==> config.mk <==
export PLATFORM = ihp-sg13g2
export DESIGN_NAME = mem_lsu
export DESIGN_NICKNAME = d
export VERILOG_FILES = /design/src/rtl/mem_lsu_pkg.sv /design/src/rtl/mem_lsu_store_buf.sv /design/src/rtl/mem_lsu.sv
export SDC_FILE = /design/constraint.sdc
export NUM_CORES = 1
export LEC_CHECK = 0
export BUFFER_PORTS_ARGS = -buffer_cell sg13g2_buf_2
export CAP_MARGIN = 20
export CELL_PAD_IN_SITES_DETAIL_PLACEMENT = 1
export CELL_PAD_IN_SITES_GLOBAL_PLACEMENT = 1
export CORE_UTILIZATION = 42
export CTS_BUF_LIST = sg13g2_buf_4 sg13g2_buf_8
export CTS_CLUSTER_SIZE = 4
export DETAILED_ROUTE_END_ITERATION = 8
export MAX_ROUTING_LAYER = Metal4
export PLACE_DENSITY_LB_ADDON = 0.1
export SLEW_MARGIN = 10
export SYNTH_ARGS = -nofsm -noshare
export SYNTH_HDL_FRONTEND = slang
export SYNTH_HIERARCHICAL = 1
export SYNTH_SLANG_ARGS = --single-unit
export TNS_END_PERCENT = 1
==> constraint.sdc <==
create_clock -name clk -period 2.8 [get_ports clk]
set_input_delay 0.56 -clock clk [delete_from_list [all_inputs] [get_ports clk]]
set_output_delay 0.56 -clock clk [all_outputs]
set_load 0.03 [all_outputs]
==> src/rtl/mem_lsu_pkg.sv <==
// mem_lsu_pkg: LSU op encodings, byte-lane masks and the lane-select helper.
package mem_lsu_pkg;
  typedef enum logic [3:0] {
    OP_LB = 4'd0, OP_LBU = 4'd1, OP_LH = 4'd2, OP_LHU = 4'd3, OP_LW = 4'd4,
    OP_SB = 4'd5, OP_SH = 4'd6, OP_SW = 4'd7, OP_LL = 4'd8, OP_SC = 4'd9
  } lsu_op_e;
  localparam logic [3:0] SEL_B3 = 4'b1000;
  localparam logic [3:0] SEL_HI = 4'b1100;
  localparam logic [3:0] SEL_LO = 4'b0011;
  localparam logic [3:0] SEL_W  = 4'b1111;
  // Big-endian: byte offset 0 lives in lane 3 (data[31:24]).
  function automatic logic [3:0] lane_mask(input lsu_op_e op, input logic [1:0] a);
    return (op inside {OP_LB, OP_LBU, OP_SB}) ? SEL_B3 >> a :
           (op inside {OP_LH, OP_LHU, OP_SH}) ? (a[1] ? SEL_LO : SEL_HI) : SEL_W;
  endfunction
endpackage

==> src/rtl/mem_lsu_store_buf.sv <==
// mem_lsu_store_buf: one-entry store buffer with drain control and per-lane forward hits.
module mem_lsu_store_buf #(
  parameter int WA_W = 30
) (
  input  logic            clk,
  input  logic            rst,
  input  logic            cap_i,
  input  logic            hold_i,
  input  logic [WA_W-1:0] cap_addr_i,
  input  logic [3:0]      cap_sel_i,
  input  logic [31:0]     cap_data_i,
  input  logic [WA_W-1:0] look_addr_i,
  output logic            valid_o,
  output logic [WA_W-1:0] addr_o,
  output logic [3:0]      sel_o,
  output logic [31:0]     data_o,
  output logic            drain_o,
  output logic [3:0]      hit_o
);
  logic            valid_q, valid_d;
  logic [WA_W-1:0] addr_q, addr_d;
  logic [3:0]      sel_q, sel_d;
  logic [31:0]     data_q, data_d;
  assign drain_o = valid_q & ~hold_i;
  assign hit_o   = (valid_q && addr_q == look_addr_i) ? sel_q : 4'b0;
  assign valid_o = valid_q;
  assign addr_o  = addr_q;
  assign sel_o   = sel_q;
  assign data_o  = data_q;
  // A new store always lands here; the old entry drains on the port the same cycle.
  always_comb begin
    valid_d = cap_i | (valid_q & hold_i);
    addr_d  = cap_i ? cap_addr_i : addr_q;
    sel_d   = cap_i ? cap_sel_i : sel_q;
    data_d  = cap_i ? cap_data_i : data_q;
  end
  always_ff @(posedge clk or posedge rst) begin
    if (rst) begin
      valid_q <= 1'b0;
      addr_q  <= '0;
      sel_q   <= '0;
      data_q  <= '0;
    end else begin
      valid_q <= valid_d;
      addr_q  <= addr_d;
      sel_q   <= sel_d;
      data_q  <= data_d;
    end
  end
endmodule

==> src/rtl/mem_lsu.sv <==
// mem_lsu: MEM-stage load/store unit with big-endian lanes, store buffer forwarding and LL/SC.
module mem_lsu
  import mem_lsu_pkg::*;
#(
  parameter int ADDR_W       = 32,
  parameter bit FLUSH_CLR_LL = 1'b1
) (
  input  logic              clk,
  input  logic              rst,
  input  logic              req_i,
  input  logic [3:0]        op_i,
  input  logic [ADDR_W-1:0] addr_i,
  input  logic [31:0]       wdata_i,
  input  logic              flush_i,
  output logic [31:0]       rdata_o,
  output logic              adel_o,
  output logic              ades_o,
  output logic              sb_empty_o,
  output logic              ram_ce_o,
  output logic              ram_we_o,
  output logic [3:0]        ram_sel_o,
  output logic [ADDR_W-1:0] ram_addr_o,
  output logic [31:0]       ram_wdata_o,
  input  logic [31:0]       ram_rdata_i
);
  localparam int WA_W = ADDR_W - 2;
  lsu_op_e         op;
  logic            is_ld, is_st, is_sc, is_b, is_h, mis, act, ok, ld, sc, st;
  logic [3:0]      sel, hit, sb_sel;
  logic [31:0]     wrep, merged, ld_val, sb_data;
  logic [7:0]      byte_v;
  logic [15:0]     half_v;
  logic [WA_W-1:0] wa, sb_addr;
  logic            sb_valid, drain, ll_q, ll_d;
  assign op    = lsu_op_e'(op_i);
  assign wa    = addr_i[ADDR_W-1:2];
  assign is_ld = op inside {OP_LB, OP_LBU, OP_LH, OP_LHU, OP_LW, OP_LL};
  assign is_st = op inside {OP_SB, OP_SH, OP_SW};
  assign is_sc = op == OP_SC;
  assign is_b  = op inside {OP_LB, OP_LBU, OP_SB};
  assign is_h  = op inside {OP_LH, OP_LHU, OP_SH};
  assign mis   = is_h ? addr_i[0] : (is_b ? 1'b0 : |addr_i[1:0]);
  assign act   = req_i & (is_ld | is_st | is_sc);
  assign ok    = act & ~mis;
  assign ld    = ok & is_ld;
  assign sc    = ok & is_sc;
  assign st    = ok & (is_st | (is_sc & ll_q));
  assign adel_o = act & mis & is_ld;
  assign ades_o = act & mis & (is_st | is_sc);
  assign sel   = lane_mask(op, addr_i[1:0]);
  assign wrep  = is_b ? {4{wdata_i[7:0]}} : is_h ? {2{wdata_i[15:0]}} : wdata_i;
  mem_lsu_store_buf #(.WA_W(WA_W)) u_sb (
    .clk(clk), .rst(rst), .cap_i(st), .hold_i(ld),
    .cap_addr_i(wa), .cap_sel_i(sel), .cap_data_i(wrep), .look_addr_i(wa),
    .valid_o(sb_valid), .addr_o(sb_addr), .sel_o(sb_sel), .data_o(sb_data),
    .drain_o(drain), .hit_o(hit)
  );
  for (genvar i = 0; i < 4; i++) begin : g_fwd
    assign merged[8*i +: 8] = hit[i] ? sb_data[8*i +: 8] : ram_rdata_i[8*i +: 8];
  end
  assign byte_v = merged[{~addr_i[1:0], 3'b000} +: 8];
  assign half_v = addr_i[1] ? merged[15:0] : merged[31:16];
  always_comb begin
    ld_val = (op == OP_LB)  ? {{24{byte_v[7]}}, byte_v} :
             (op == OP_LBU) ? {24'b0, byte_v} :
             (op == OP_LH)  ? {{16{half_v[15]}}, half_v} :
             (op == OP_LHU) ? {16'b0, half_v} : merged;
    ll_d   = (flush_i && FLUSH_CLR_LL) ? 1'b0 : (ld && op == OP_LL) ? 1'b1 : sc ? 1'b0 : ll_q;
  end
  assign rdata_o     = ld ? ld_val : {31'b0, sc & ll_q};
  assign sb_empty_o  = ~sb_valid;
  assign ram_ce_o    = ld | drain;
  assign ram_we_o    = drain;
  assign ram_sel_o   = ld ? sel : drain ? sb_sel : 4'b0;
  assign ram_addr_o  = ld ? {wa, 2'b00} : drain ? {sb_addr, 2'b00} : '0;
  assign ram_wdata_o = drain ? sb_data : 32'b0;
  always_ff @(posedge clk or posedge rst) begin
    if (rst) ll_q <= 1'b0;
    else     ll_q <= ll_d;
  end
endmodule

# Word-level counts from Yosys, hierarchy flattened
# Index checks and enable logic that the tools add are counted.
[word_totals]
register_bits = 68
mem_bits_ro = 0
ram_bits = 0
out_inout_bits = 105
latchBits = 0
word_cells = 74
mem_count = 0
[op_classes]
eq_ne = 10
mul = 0
magnitude_cmp = 0
muxes = 26
bitwise_logic = 22
n_div = 0
n_addsub = 0
reduce_logical = 9
n_shift = 2
[ops]
columns = ["operator", "count"]
rows = [
  ["$mux 32", 10],
  ["$mux 8", 4],
  ["$shiftx 32x6->8", 1],
  ["$eq 30x30->1", 1],
  ["$mux 4", 6],
  ["$eq 4x3->1 const B", 4],
  ["$mux 16", 1],
  ["$and 1x1->1", 12],
  ["$reduce_bool 3->1", 4],
  ["$eq 4x2->1 const B", 2],
  ["$eq 4x4->1 const B", 2],
  ["$or 1x1->1", 6],
  ["$reduce_bool 6->1", 1],
  ["$mux 1", 5],
  ["$eq 4x1->1 const B", 1],
  ["$logic_not 4->1", 1],
  ["$shr 4x2->4 const A", 1],
  ["$not 1->1", 3],
  ["$logic_and 1x1->1", 2],
  ["$not 2->2", 1],
  ["$reduce_or 2->1", 1],
]

# Depth between registers and ports, before layout
# Gate-level depths: netlist (run 1).
[logic_depth]
depth_word = 11
ltp_mapped = 14
ltp_nobuf = 9

# Cells and area by module
# Netlist (run 1), hierarchy kept.
[by_module_without_submodules]
columns = ["module", "cells_per_inst", "area_each_um2", "n_inst"]
rows = [
  ["mem_lsu_store_buf", 196, 5207.3, 1],
  ["mem_lsu", 405, 4907.9, 1],
]

# Worst setup path before layout (run 1)
# No wires, ideal clock.
[synth_timing]
path_type = "input -> output"
from = "in addr_i[26]"
to = "out rdata_o[19]"
setup_slack_ns = 0.150
arrival_time_ns = 2.090
cell_stages = 12
cell_sequence = "xor2_1 nor4_2 nand4_1 nor3_1 buf_8 mux2_2 mux4_1 a21o_1 nand3_1 buf_4 buf_16 nor2_2"
[synth_between]
elab_chain_cells = 9
word_cells_on_any_way = 14
cone_classes = "eq/ne: 1; shift: 1; mux: 11; reduce/logical: 1"
[synth_lines]
columns = ["element", "line_no", "source"]
rows = [
  ["start, declared", "mem_lsu.sv:12", "input logic [ADDR_W-1:0] addr_i,"],
  ["$eq 30x30->1 *", "mem_lsu_store_buf.sv:25", "assign hit_o = (valid_q && addr_q == look_addr_i) ? sel_q : 4'b0;"],
  ["$logic_and 1x1->1 *", "mem_lsu_store_buf.sv:25", ""],
  ["$mux 4 *", "mem_lsu_store_buf.sv:25", ""],
  ["named net hit[1]", "mem_lsu.sv:29", "logic [3:0] sel, hit, sb_sel;"],
  ["$mux 8 *", "mem_lsu.sv:59", "assign merged[8*i +: 8] = hit[i] ? sb_data[8*i +: 8] : ram_rdata_i[8*i +: 8];"],
  ["parallel branches: the longest is 3 deep, another holds $shiftx 32x6->8", "-", ""],
  ["$mux 32 *", "mem_lsu.sv:64", "ld_val = (op == OP_LB) ? {{24{byte_v[7]}}, byte_v} :"],
  ["$mux 32 *", "mem_lsu.sv:70", "assign rdata_o = ld ? ld_val : {31'b0, sc & ll_q};"],
  ["end, declared", "mem_lsu.sv:15", "output logic [31:0] rdata_o,"],
]
# Mark *: on every way through the listed nets, which the timed path passes.

# Final worst setup path (run 1)
[layout_timing]
from = "in addr_i[16]"
to = "out rdata_o[11]"
[layout_between]
word_cells_on_any_way = 14
cone_classes = "eq/ne: 1; shift: 1; mux: 11; reduce/logical: 1"
[layout_rtl]
columns = ["element", "line_no", "source"]
rows = [
  ["$eq 30x30->1", "mem_lsu_store_buf.sv:25", ""],
  ["$logic_and 1x1->1", "mem_lsu_store_buf.sv:25", ""],
  ["$mux 4", "mem_lsu_store_buf.sv:25", ""],
  ["named net hit[2]", "mem_lsu.sv:29", ""],
  ["$mux 8", "mem_lsu.sv:59", ""],
  ["$shiftx 32x6->8", "mem_lsu.sv:61", "assign byte_v = merged[{~addr_i[1:0], 3'b000} +: 8];"],
  ["$mux 32", "mem_lsu.sv:64", ""],
  ["$mux 32", "mem_lsu.sv:70", ""],
]
# The timed path passes the listed nets, and every way through them passes these cells.

==> summary.md, run 1 <==
| Metric | Value |
|---|---|
| Outcome | finished, violations left |
| Failing checks | fanout limit, setup timing |
| Slew Limit Fails | 0 |
| Synth cell types | 35 |
| Crit path cell chain | buf_16 -> xor2_1 -> nor4_2 -> nand4_1 -> buf_4 -> nor3_2 -> mux2_1 -> buf_2 -> mux4_1 -> and3_2 -> a21oi_1 -> nor2_1 -> buf_2 |
| Fin crit period | 2850 ps |
| Largest net degree at the start of global routing | 17 |
| # rows | 40 |
| Chip height | 190 um |
| H-tree levels | 4 |
| Share of cells above drive strength 1 | 0.303 |
| Post-synthesis sequential area ratio | 0.329 |
| Slowest cell on the critical path | and3_2 |
| Vias in the first global route | 5,969 |
| Fin util | 0.564 |
| TNS Setup | -584 ps |
| Area grow syn2layout | 30.2% |
| IO Count | 209 |
| Metal3 usage | 0.183 |
| Antenna violations before repair | 0 |
| Peak Freq | 0.351 GHz |
| Post-synthesis mux area share | 0.292 |
| Nets@finish | 1,009 |
| CP most frequent cell | buf_2 |
| Setup slack after layout | -47.9 ps |
| HPWL Detailed | 25,500 um |
| Max IR drop VDD | 4730 uV |
| Avg Cell Area, Syn | 16.8 um2 |
| GRT Util Overall | 0.153 |
| CTS buffer count | 17 |
| Core area | 23,400 um2 |
| Largest family of logic cells by synthesized area | multiplexers |
| Fin area | 13,200 um2 |
| Clock latency on the worst-skew pair | 230 ps |
| Slew @ Worst Pin | 456 ps |
| Final WL | 30,300 um |
| Most common cell after layout, fill and taps aside | buf_2 |
| Leakage | 644 nW |
| Syn Inst Count | 601 |
| Root buf cell | buf_8 |
| HP Class | register to register |
| Period utilization | 1.02 |
| Metal2 GRT Util | 0.265 |
| Drc violations | 0 |
| Number of filler cells placed in the layout | 1,606 |
| Crit end category | output port |
| Clock buffer depth | 2 |
| Synth Register Bits | 68 |
| YS warnings | 4 |
| Global routing's busiest layer | Metal2 |
| Vias | 5,404 |
| Placed Area | 12,200 um2 |
| Tap cells | 0 |
| Post-route ant nets | 0 |
| ANT cells | 0 |
| Hold Slack | 323 ps |
| Grt Metal4 use | 0.00123 |
| Drt via density | 5.91 |
| Netlist Area Pre-Place | 10,100 um2 |
| Die Span X | 190 um |
| Hold buffer count at cts | 0 |
| Critical path class | input pin to output port |
| Total clock sinks | 68 |
| Power Density | 248 nW/um2 |
| Number of DRC markers in iteration 0 | 284 |
| Main flop type after synthesis | dfrbpq_1 |
| Max-fanout violation count | 1 |
| Final hold violation count | 0 |
| Compound-Gate Fraction of Synth Area | 0.0646 |
| Final Wtd Congestion | 0.719 |
| Crit-path max cell delay | 210 ps |
| Critical Path RT | 2240 ps |
| CTS tree | built |
| Worst-path fanout max | 8 |
| Input/output buffers | 206 |
| RSZ-0062 raised after global routing | yes |
| CTS clock-pin slew for the worst setup and hold paths | 30 ps |
| Die area | 36,200 um2 |
| Clock skew | 4.95 ps |
| Total congestion overflow | 0 |
| Final setup fails | 16 |
| Xor and xnor area share after synthesis | 0.0445 |
| WL per Instance | 33.1 um |
| Crit start category | input pin |
| Maxcap violations | 0 |
| Drt pass-1 iters | 4 |
| Max_slew headroom | 0.818 |
| Simple-gate share of the synthesized area | 0.177 |
| WP data arrival | 2290 ps |
| Starting Density | 0.433 |
| Most frequent cells in the layout | 194 x buf_2, 144 x mux2_1, 116 x buf_1 |
| Global-route wire length before repair | 44,700 um |
layer usage:
| metal | wire [um] | up-vias |
|---|---|---|
| Metal5 | 0 | - |
| Metal4 | 558 | 0 |
| Metal3 | 14200 | 64 |
| Metal2 | 15600 | 2594 |
| Metal1 | - | 2746 |
power by group:
part | total, mW | internal [mW] | switching, mW
clock | 0.741 | 0.454 | 0.287
combinational | 0.672 | 0.362 | 0.311
sequential | 1.86 | 1.68 | 0.176
timing repair:
action | in CTS | in global routing
setup endpoints to repair | 32 | 39
setup buffers | 1 | 3
resized for setup | 41 | 21
pin swaps | 10 | 13
synth_stat cells, types with 4 or more instances:
| cell type | number | area share |
|---|---|---|
| a21o_1 | 4 | 0.0050 |
| a21oi_1 | 19 | 0.017 |
| and2_1 | 36 | 0.032 |
| buf_1 | 17 | 0.012 |
| buf_2 | 18 | 0.016 |
| buf_4 | 4 | 0.0057 |
| buf_8 | 17 | 0.040 |
| dfrbpq_1 | 68 | 0.33 |
| inv_1 | 13 | 0.0070 |
| mux2_1 | 144 | 0.26 |
| mux4_1 | 8 | 0.030 |
| nand2_1 | 55 | 0.039 |
| nand3_1 | 37 | 0.033 |
| nand4_1 | 4 | 0.0043 |
| nor2_1 | 37 | 0.027 |
| nor2_2 | 12 | 0.013 |
| nor3_1 | 7 | 0.0063 |
| nor4_1 | 4 | 0.0043 |
| o21ai_1 | 43 | 0.039 |
| xnor2_1 | 4 | 0.0057 |
| xor2_1 | 27 | 0.039 |
final timing paths:
check / start / endpoint / slack [ps] / cells after the start
worst max register to register: ll_q$_DFFE_PP0P_ / u_sb/addr_o[21]$_DFFE_PP0P_ / 1320 / 7
worst min-delay path: u_sb/sel_o[2]$_DFFE_PP0P_ / u_sb/sel_o[2]$_DFFE_PP0P_ / 320 / 2
worst max-delay path: addr_i[16] / rdata_o[11] / -50 / 13
max in group asynchronous: rst / u_sb/addr_o[23]$_DFFE_PP0P_ / 1420 / 5
worst min register to register: u_sb/sel_o[2]$_DFFE_PP0P_ / u_sb/sel_o[2]$_DFFE_PP0P_ / 320 / 2
min in group asynchronous: rst / ll_q$_DFFE_PP0P_ / 530 / 2
critical path, delay by kind of cell:
family | cells | cell delay, ps
buffers and inverters | 4 | 440
AOI/OAI and AO/OA | 1 | 50
and+or+nand+nor | 5 | 800
xor gates and xnor gates | 1 | 120
muxes | 2 | 330
kinds of logic (layout without fill, tap and decap cells):
group | after synthesis | count (layout)
AO/OA/AOI/OAI | 69 | 69
buffers and inverters | 72 | 385
multiplexers | 154 | 154
flip-flops | 68 | 68
other | 1 | 2
XOR/XNOR | 31 | 31
AND/OR/NAND/NOR | 206 | 206
per-stage QoR:
step / setup WS, ps / instances / total power [mW]
after detailed placement: -251 / 882 / 2.50
final: -47.9 / 915 / 3.27
after global routing: -181 / 915 / 3.41
after floorplan: 150 / 602 / 2.25
after global placement: -168 / 882 / 2.48
after CTS: -31.3 / 912 / 3.27
state kept, by name, indices dropped and copies added (netlist names):
name,flops
u_sb/data_o,32
u_sb/addr_o,30
u_sb/sel_o,4
ll_q,1
u_sb/valid_o,1
area by class of cell:
type | instances | area [um2] | area share
repair buffers | 342 | 3330 | 0.253
multi-input cells | 460 | 5940 | 0.451
flip-flops and latches | 68 | 3330 | 0.253
clock buffers | 17 | 401 | 0.0304
clock inverters | 12 | 65.3 | 0.00496
tie cells | 2 | 14.5 | 0.00110
inverters | 14 | 88.9 | 0.00675
Power figures use the tool's default switching activity.
==> inputs of run 2 (changes only) <==
--- a/config.mk
+++ b/config.mk
@@ -9,12 +9,14 @@
 export CAP_MARGIN = 20
 export CELL_PAD_IN_SITES_DETAIL_PLACEMENT = 1
 export CELL_PAD_IN_SITES_GLOBAL_PLACEMENT = 1
+export CORE_MARGIN = 25
 export CORE_UTILIZATION = 42
 export CTS_BUF_LIST = sg13g2_buf_4 sg13g2_buf_8
 export CTS_CLUSTER_SIZE = 4
 export DETAILED_ROUTE_END_ITERATION = 8
 export MAX_ROUTING_LAYER = Metal4
 export PLACE_DENSITY_LB_ADDON = 0.1
+export SETUP_SLACK_MARGIN = 0.3
 export SLEW_MARGIN = 10
 export SYNTH_ARGS = -nofsm -noshare
 export SYNTH_HDL_FRONTEND = slang
==> run 2 against run 1 <==
Effect of this change:
- the flow still finishes with violations (fanout limit, setup timing)
- die area up 16%
- critical path depth unchanged
- count of clock-buffer cells in the layout did not move
- hold slack better by 12 ps
- worst setup slack better by 3.0 ps
- via count grew 2.6%
- core utilization grew 0.99 points
- non-clock buffer count rose by 10
- cell area up 1.8%
- power increased by 0.43%
- combinational power increased by 2%
- critical path type unchanged
- critical endpoint is now rdata_o[15]
- largest cell class unchanged
- largest power group unchanged
==> summary.md, run 2 (synthesized netlist as in run 1, its figures left out) <==
| Metric | Value |
|---|---|
| Final hold violation count | 0 (unchanged) |
| Min-delay src | u_sb/sel_o[0]$_DFFE_PP0P_ |
| Crit-path max cell delay | 210 ps (about the same) |
| Clock buffer depth | 2 (unchanged) |
| Area grow syn2layout | 32.5% |
| Clock skew | 3.46 ps (-1.49 ps) |
| Post-route ant nets | 0 (unchanged) |
| Fin crit period | 2840 ps (-2.95 ps) |
| Flop pwr share | 0.564 (-0.004) |
| # rows | 40 (unchanged) |
| CTS clock-pin slew for the worst setup and hold paths | 30 ps (about the same) |
| Hold buffer count at cts | 0 (unchanged) |
| GRT Util Overall | 0.139 (-0.0134) |
| Crit. Startpoint | addr_i[2] |
| Critical path class | input pin to output port |
| Internal Power | 2.50 mW (+0.32%) |
| Final Wtd Congestion | 0.721 (+0.36%) |
| Number of stages on the worst setup path | 13 (unchanged) |
| Metal3 usage | 0.160 (-0.0225) |
| Share of cells above drive strength 1 | 0.320 (+0.0173) |
| FF-to-FF setup slack | 1520 ps (+200 ps) |
| Vias in the first global route | 6,049 (+1.3%) |
| Fin util | 0.573 (+0.00994) |
| Starting Density | 0.433 (unchanged) |
| Die Span X | 205 um (+7.9%) |
| Grt Metal4 use | 0 (-0.00123) |
| Max IR drop VDD | 15,900 uV (+230%) |
| H-tree levels | 4 (unchanged) |
| Hold worst-path end | u_sb/sel_o[0]$_DFFE_PP0P_ |
| Total clock sinks | 68 (unchanged) |
| Final setup fails | 22 (+6) |
| Metal2 GRT Util | 0.251 (-0.0135) |
| Period utilization | 1.02 (-0.00105) |
| RR Startpoint | ll_q$_DFFE_PP0P_ |
| HPWL Detailed | 27,200 um (+6.6%) |
| Drt via density | 6.00 (+1.5%) |
| Setup slack after layout | -45.0 ps (+2.95 ps) |
| WL per Instance | 35.1 um (+5.8%) |
| Maxcap violations | 0 (unchanged) |
| Antenna violations before repair | 0 (unchanged) |
| HP Class | register to register |
| Peak Freq | 0.351 GHz (+0.10%) |
| Reg-to-Reg End | u_sb/addr_o[7]$_DFFE_PP0P_ |
| Global routing's busiest layer | Metal2 |
| Hold Slack | 335 ps (+12.1 ps) |
| TNS Setup | -704 ps (-120 ps) |
| Hold path cells | 2 (unchanged) |
| Drc violations | 0 (unchanged) |
| CTS tree | built |
| Global-route wire length before repair | 47,400 um (+6.2%) |
| Sw Pwr | 0.779 mW (+0.77%) |
| Max-fanout violation count | 1 (unchanged) |
| Worst Path Buf+Inv | 4 (unchanged) |
| Slowest cell on the critical path | nand4_1 |
| Crit path cell chain | buf_2 -> xor2_1 -> nor4_2 -> nand4_1 -> buf_4 -> nor3_2 -> mux2_1 -> buf_1 -> mux4_1 -> and3_2 -> a221oi_1 -> nor2_1 -> buf_4 |
| Max_slew headroom | 0.875 (+0.0563) |
| ANT cells | 0 (unchanged) |
| Switch share | 0.237 (+0.000805) |
| Worst r2r path cells | 8 (+1) |
| Leakage | 630 nW (-2.2%) |
| IO Count | 209 (unchanged) |
| Outcome | finished, violations left |
| Family with the most delay on the worst path | simple AND/OR/NAND/NOR gates |
| Final WL | 32,400 um (+7.0%) |
| Clock latency on the worst-skew pair | 230 ps (about the same) |
| Largest net degree at the start of global routing | 17 (unchanged) |
| Root buf cell | buf_8 |
| Core area | 23,400 um2 (unchanged) |
| Nets@finish | 1,019 (+0.99%) |
| RSZ-0062 raised after global routing | yes |
| Most common cell after layout, fill and taps aside | buf_2 |
| WP data arrival | 2280 ps (about the same) |
| Number of DRC markers in iteration 0 | 322 (+13%) |
| CTS buffer count | 17 (unchanged) |
| Crit start category | input pin |
| Drt pass-1 iters | 4 (unchanged) |
| Crit end category | output port |
| Slew @ Worst Pin | 315 ps (-141 ps) |
| Clock network fraction of design power | 0.227 (about the same) |
| Share of total power in combinational logic | 0.209 (+0.003) |
| Critical Path RT | 2240 ps (about the same) |
| CP most frequent cell | buf_4 |
| Die area | 42,100 um2 (+16%) |
| Max reg flops | 32 (unchanged) |
| Tap cells | 0 (unchanged) |
| Slew Limit Fails | 0 (unchanged) |
| Power Density | 245 nW/um2 (-1.3%) |
| Vias | 5,547 (+2.6%) |
| Chip height | 205 um (+7.9%) |
| Worst-path fanout max | 8 (unchanged) |
| Most frequent cells in the layout | 195 x buf_2, 144 x mux2_1, 110 x buf_1 |
| Total congestion overflow | 0 (unchanged) |
| Input/output buffers | 206 (unchanged) |
| Failing checks | fanout limit, setup timing |
-- run 2: per-stage QoR --
| stage | cell area [um2] | total power [mW] | worst slack [ps] | instances |
|---|---|---|---|---|
| 3_5_place_dp | 12300 | 2.51 | -289 | 891 |
| 3_3_place_gp | 12300 | 2.48 | -265 | 891 |
| 4_1_cts | 13200 | 3.28 | -106 | 925 |
| 5_1_grt | 13400 | 3.42 | -198 | 925 |
| 2_1_floorplan | 10100 | 2.25 | 150 | 602 |
| 6_report | 13400 | 3.28 | -45.0 | 925 |
-- run 2: how the worst max path moves through the flow --
stage,end,slack (ps)
2_1_floorplan,rdata_o[19],150
3_3_place_gp,rdata_o[0],-270
3_5_place_dp,rdata_o[0],-290
4_1_cts,rdata_o[15],-110
5_1_grt,rdata_o[0],-200
6_report,rdata_o[15],-40
-- run 2: worst register-to-register path: stages (launching register included) --
cell and delay [ps]:
dfrbpq_1 190, inv_1 40, nor2_1 90, nor2_1 60, nor2_1 100, buf_8 120
buf_2 130, buf_1 220, mux2_1 210
-- run 2: repair_timing --
action,CTS,global route
endpoints found under the setup margin,67,77
gates cloned,0,0
pin swaps,20,13
gates resized for setup,62,36
setup buffers,5,0
endpoints found under the hold margin,0,0
-- run 2: cell type report --
class / instances / area, um2
inverter: 14 / 88.9
fill: 1604 / 9970
multi-input combinational: 460 / 5950
timing repair buffer: 352 / 3550
clock buffer: 17 / 401
sequential: 68 / 3330
clock inverter: 12 / 65.3
tie: 2 / 14.5
-- run 2: per-layer routing --
| metal | part of all wire | vias to the layer above | wire [um] |
|---|---|---|---|
| Metal1 | - | 2773 | - |
| Metal2 | 0.54 | 2679 | 17500 |
| Metal3 | 0.44 | 95 | 14400 |
| Metal4 | 0.017 | 0 | 563 |
| Metal5 | 0 | - | 0 |
-- run 2: power by group through the flow --
stage	clock network, mW	logic, mW	registers, mW
6_report	0.746	0.688	1.85
5_1_grt	0.799	0.743	1.88
4_1_cts	0.755	0.673	1.85
3_5_place_dp	0	0.642	1.86
3_3_place_gp	0	0.624	1.86
2_1_floorplan	0	0.458	1.79
==> inputs of run 3 (changes only) <==
--- a/config.mk
+++ b/config.mk
@@ -5,12 +5,14 @@
 export SDC_FILE = /design/constraint.sdc
 export NUM_CORES = 1
 export LEC_CHECK = 0
+export ABC_AREA = 1
+export ABC_CLOCK_PERIOD_IN_PS = 2800
 export BUFFER_PORTS_ARGS = -buffer_cell sg13g2_buf_2
 export CAP_MARGIN = 20
 export CELL_PAD_IN_SITES_DETAIL_PLACEMENT = 1
 export CELL_PAD_IN_SITES_GLOBAL_PLACEMENT = 1
 export CORE_MARGIN = 25
-export CORE_UTILIZATION = 42
+export CORE_UTILIZATION = 40
 export CTS_BUF_LIST = sg13g2_buf_4 sg13g2_buf_8
 export CTS_CLUSTER_SIZE = 4
 export DETAILED_ROUTE_END_ITERATION = 8
==> run 3 against run 2 <==
Effect of this change:
- the run ends with fanout limit unresolved
- maximum frequency increased by 4.7%
- power up 3.5%
- clock skew is 4.3 ps higher
- worst setup slack better by 130 ps
- core utilization fell by 5.8 points
- largest cell class unchanged
- largest power group unchanged
==> summary.md, run 3 <==
| Metric | Value |
|---|---|
| Max-fanout violation count | 1 (unchanged) |
| Slew @ Worst Pin | 310 ps (-5.09 ps) |
| CTS tree | built |
| Xor and xnor area share after synthesis | 0.00803 (-0.0365) |
| Die Span X | 215 um (+4.6%) |
| Outcome | finished, violations left |
| Input/output buffers | 206 (unchanged) |
| Synth Register Bits | 68 (unchanged) |
| Avg Cell Area, Syn | 12.2 um2 (-27%) |
| Number of DRC markers in iteration 0 | 293 (-9.0%) |
| Clock latency on the worst-skew pair | 230 ps (about the same) |
| Tap cells | 0 (unchanged) |
| CTS clock-pin slew for the worst setup and hold paths | 30 ps (about the same) |
| # rows | 43 (+7.5%) |
| HPWL Detailed | 28,700 um (+5.5%) |
| CTS buffer count | 17 (unchanged) |
| Final hold violation count | 0 (unchanged) |
| Ranking of synthesized cells by area | dfrbpq_1 31%, nand2_1 14%, mux2_1 10% |
| Drt pass-1 iters | 4 (unchanged) |
| Fin util | 0.516 (-0.0579) |
| WL per Instance | 28.6 um (-18%) |
| Largest family of logic cells by synthesized area | simple AND/OR/NAND/NOR gates |
| Main flop type after synthesis | dfrbpq_1 |
| Placed Area | 12,700 um2 (+3.7%) |
| Die area | 46,100 um2 (+9.5%) |
| Crit end category | output port |
| Root buf cell | buf_8 |
| Global routing's busiest layer | Metal2 |
| Crit path cell chain | buf_8 -> nand2b_1 -> nand2_1 -> nor2_2 -> nand2_2 -> nor2_2 -> nand2_2 -> nor3_2 -> buf_1 -> nand2b_1 -> o21ai_1 -> buf_1 -> buf_1 -> buf_2 -> buf_2 -> buf_2 -> buf_1 -> o21ai_1 -> nor2_1 -> nor2_1 -> buf_2 |
| Largest net degree at the start of global routing | 17 (unchanged) |
| ANT cells | 0 (unchanged) |
| Routed length on Metal4 | 659 um (+17%) |
| Synth area leader | dfrbpq_1 |
| Most frequent cells in the layout | 203 x buf_2, 201 x nand2_1, 90 x inv_1 |
| Fin crit period | 2720 ps (-129 ps) |
| Post-synthesis sequential area ratio | 0.307 (-0.0222) |
| Netlist Area Pre-Place | 10,800 um2 (+7.2%) |
| Power Density | 247 nW/um2 (+0.87%) |
| Max IR drop VDD | 5750 uV (-64%) |
| GRT Util Overall | 0.132 (-0.00743) |
| Chip height | 215 um (+4.6%) |
| Drc violations | 0 (unchanged) |
| Leakage | 770 nW (+22%) |
| Fin area | 13,800 um2 (+2.6%) |
| Clock skew | 7.74 ps (+4.28 ps) |
| Critical path class | input pin to output port |
| Area grow syn2layout | 26.8% |
| Starting Density | 0.407 (-0.0263) |
| Yosys top cell area share | 0.307 (-0.0222) |
| HP Class | register to register |
| Count leader, synth | nand2_1 |
| Slew Limit Fails | 0 (unchanged) |
| Period utilization | 0.970 (-0.0460) |
| Metal3 usage | 0.163 (+0.00242) |
| WP data arrival | 2160 ps (-120 ps) |
| Critical Path RT | 2240 ps (about the same) |
| RSZ-0062 raised after global routing | yes |
| Worst Path Buf+Inv | 9 (+5) |
| Setup slack after layout | 83.9 ps (+129 ps) |
| Syn Inst Count | 887 (+48%) |
| Post-synthesis mux area share | 0.102 (-0.190) |
| Max reg flops | 32 (unchanged) |
| Hold Slack | 310 ps (-25.4 ps) |
| Max_slew headroom | 0.877 (+0.00203) |
| Final Wtd Congestion | 0.686 (-4.8%) |
| Crit start category | input pin |
| Vias in the first global route | 6,872 (+14%) |
| Total congestion overflow | 0 (unchanged) |
| YS warnings | 4 (unchanged) |
| Nets@finish | 1,269 (+25%) |
| Maxcap violations | 0 (unchanged) |
| Wl on Metal2 | 17,300 um (-0.98%) |
| Peak Freq | 0.368 GHz (+4.7%) |
| Simple-gate share of the synthesized area | 0.338 (+0.161) |
| Most common cell after layout, fill and taps aside | buf_2 |
| Global-route wire length before repair | 49,100 um (+3.5%) |
| Synth cell types | 31 (-11%) |
| Pre-CTS setup slack | -70.4 ps (+219 ps) |
| Overall power | 3.40 mW (+3.5%) |
| Core area | 26,700 um2 (+14%) |
| Leading post-synthesis cells by instance count | 215 x nand2_1, 93 x nor2_1, 80 x inv_1, 69 x o21ai_1, 68 x dfrbpq_1 |
| Drt via density | 5.45 (-9.1%) |
| Final WL | 33,600 um (+3.6%) |
| Slowest cell on the critical path | nor3_2 |
| Failing checks | fanout limit |
| Vias | 6,408 (+16%) |
| Grt Metal4 use | 0 (unchanged) |
| Post-route ant nets | 0 (unchanged) |
| Family with the most delay on the worst path | simple AND/OR/NAND/NOR gates |
| Compound-Gate Fraction of Synth Area | 0.117 (+0.0528) |
| Antenna violations before repair | 0 (unchanged) |
| Crit-path max cell delay | 130 ps (-80 ps) |
| Share of cells above drive strength 1 | 0.323 (+0.00255) |
| H-tree levels | 4 (unchanged) |
| Final setup fails | 0 (-100%) |
| Worst-path fanout max | 4 (-4) |
| WL Metal3 | 15,600 um (+8.6%) |
| Clock buffer depth | 2 (unchanged) |
| Total clock sinks | 68 (unchanged) |
| IO Count | 209 (unchanged) |
| Hold buffer count at cts | 0 (unchanged) |
| Metal2 GRT Util | 0.224 (-0.0273) |
==> run 3: cell types whose count changed in the layout (fill, tap and decap cells not counted), sizes merged, moves of 26 or more <==
| cell | change |
|---|---|
| nand2 | +182 |
| mux2 | -85 |
| buf | -44 |
| o21ai | +26 |
| nand2b | +31 |
| a21oi | +45 |
| nor2 | +85 |
| and2 | -35 |
| inv | +99 |
==> run 3: worst paths after layout <==
path,start,end,slack [ps],cells after the start
min in group asynchronous,rst,ll_q$_DFFE_PP0P_,540,2
worst max register to register,ll_q$_DFFE_PP0P_,u_sb/sel_o[0]$_DFFE_PP0P_,1550,7
worst min register to register,u_sb/addr_o[0]$_DFFE_PP0P_,u_sb/addr_o[0]$_DFFE_PP0P_,310,2
max in group asynchronous,rst,u_sb/data_o[29]$_DFFE_PP0P_,1470,5
worst min-delay path,u_sb/addr_o[0]$_DFFE_PP0P_,u_sb/addr_o[0]$_DFFE_PP0P_,310,2
worst max-delay path,addr_i[30],rdata_o[15],80,21
==> run 3: metal layers <==
layer / vias to the layer above / share of wire
Metal1: 3396 / -
Metal2: 2942 / 0.51
Metal3: 70 / 0.47
Metal4: 0 / 0.020
Metal5: - / 0
==> run 3: through the flow <==
| step | instances | TNS [ps] |
|---|---|---|
| 2_1_floorplan | 888 | 0 |
| 3_3_place_gp | 1132 | -40.8 |
| 3_5_place_dp | 1132 | -269 |
| 4_1_cts | 1169 | 0 |
| 5_1_grt | 1175 | -1840 |
| 6_report | 1175 | 0 |
==> run 3: timing repair <==
item,in CTS,in global routing
endpoints found under the setup margin,99,100
setup buffers,8,6
resized for setup,29,47
pin swaps,18,21
==> run 3: cell families (layout without fill, tap and decap cells) <==
kind of cell	count (synthesis)	in the layout
buf+inv	163	450
flops	68	68
other cells	1	2
mux	61	61
compound gates	138	138
xor+xnor	6	6
simple gates	450	450
==> run 3: area by class of cell <==
| cell class | instances | area, um2 |
|---|---|---|
| sequential | 68 | 3330 |
| timing repair buffer | 308 | 3000 |
| inverter | 113 | 689 |
| clock buffer | 17 | 401 |
| multi-input combinational | 655 | 6250 |
| clock inverter | 12 | 65.3 |
| tie | 2 | 14.5 |
| fill | 2056 | 12900 |
==> run 3: worst min-delay path, stage by stage, from the launching register on <==
cell and delay, ps:
dfrbpq_1 180, inv_2 40, o21ai_1 50
==> run 3: report_power, final <==
part           switching [mW]  internal, mW
Clock                   0.292         0.454
Combinational           0.379         0.345
Sequential              0.201          1.73
Total                   0.872          2.53
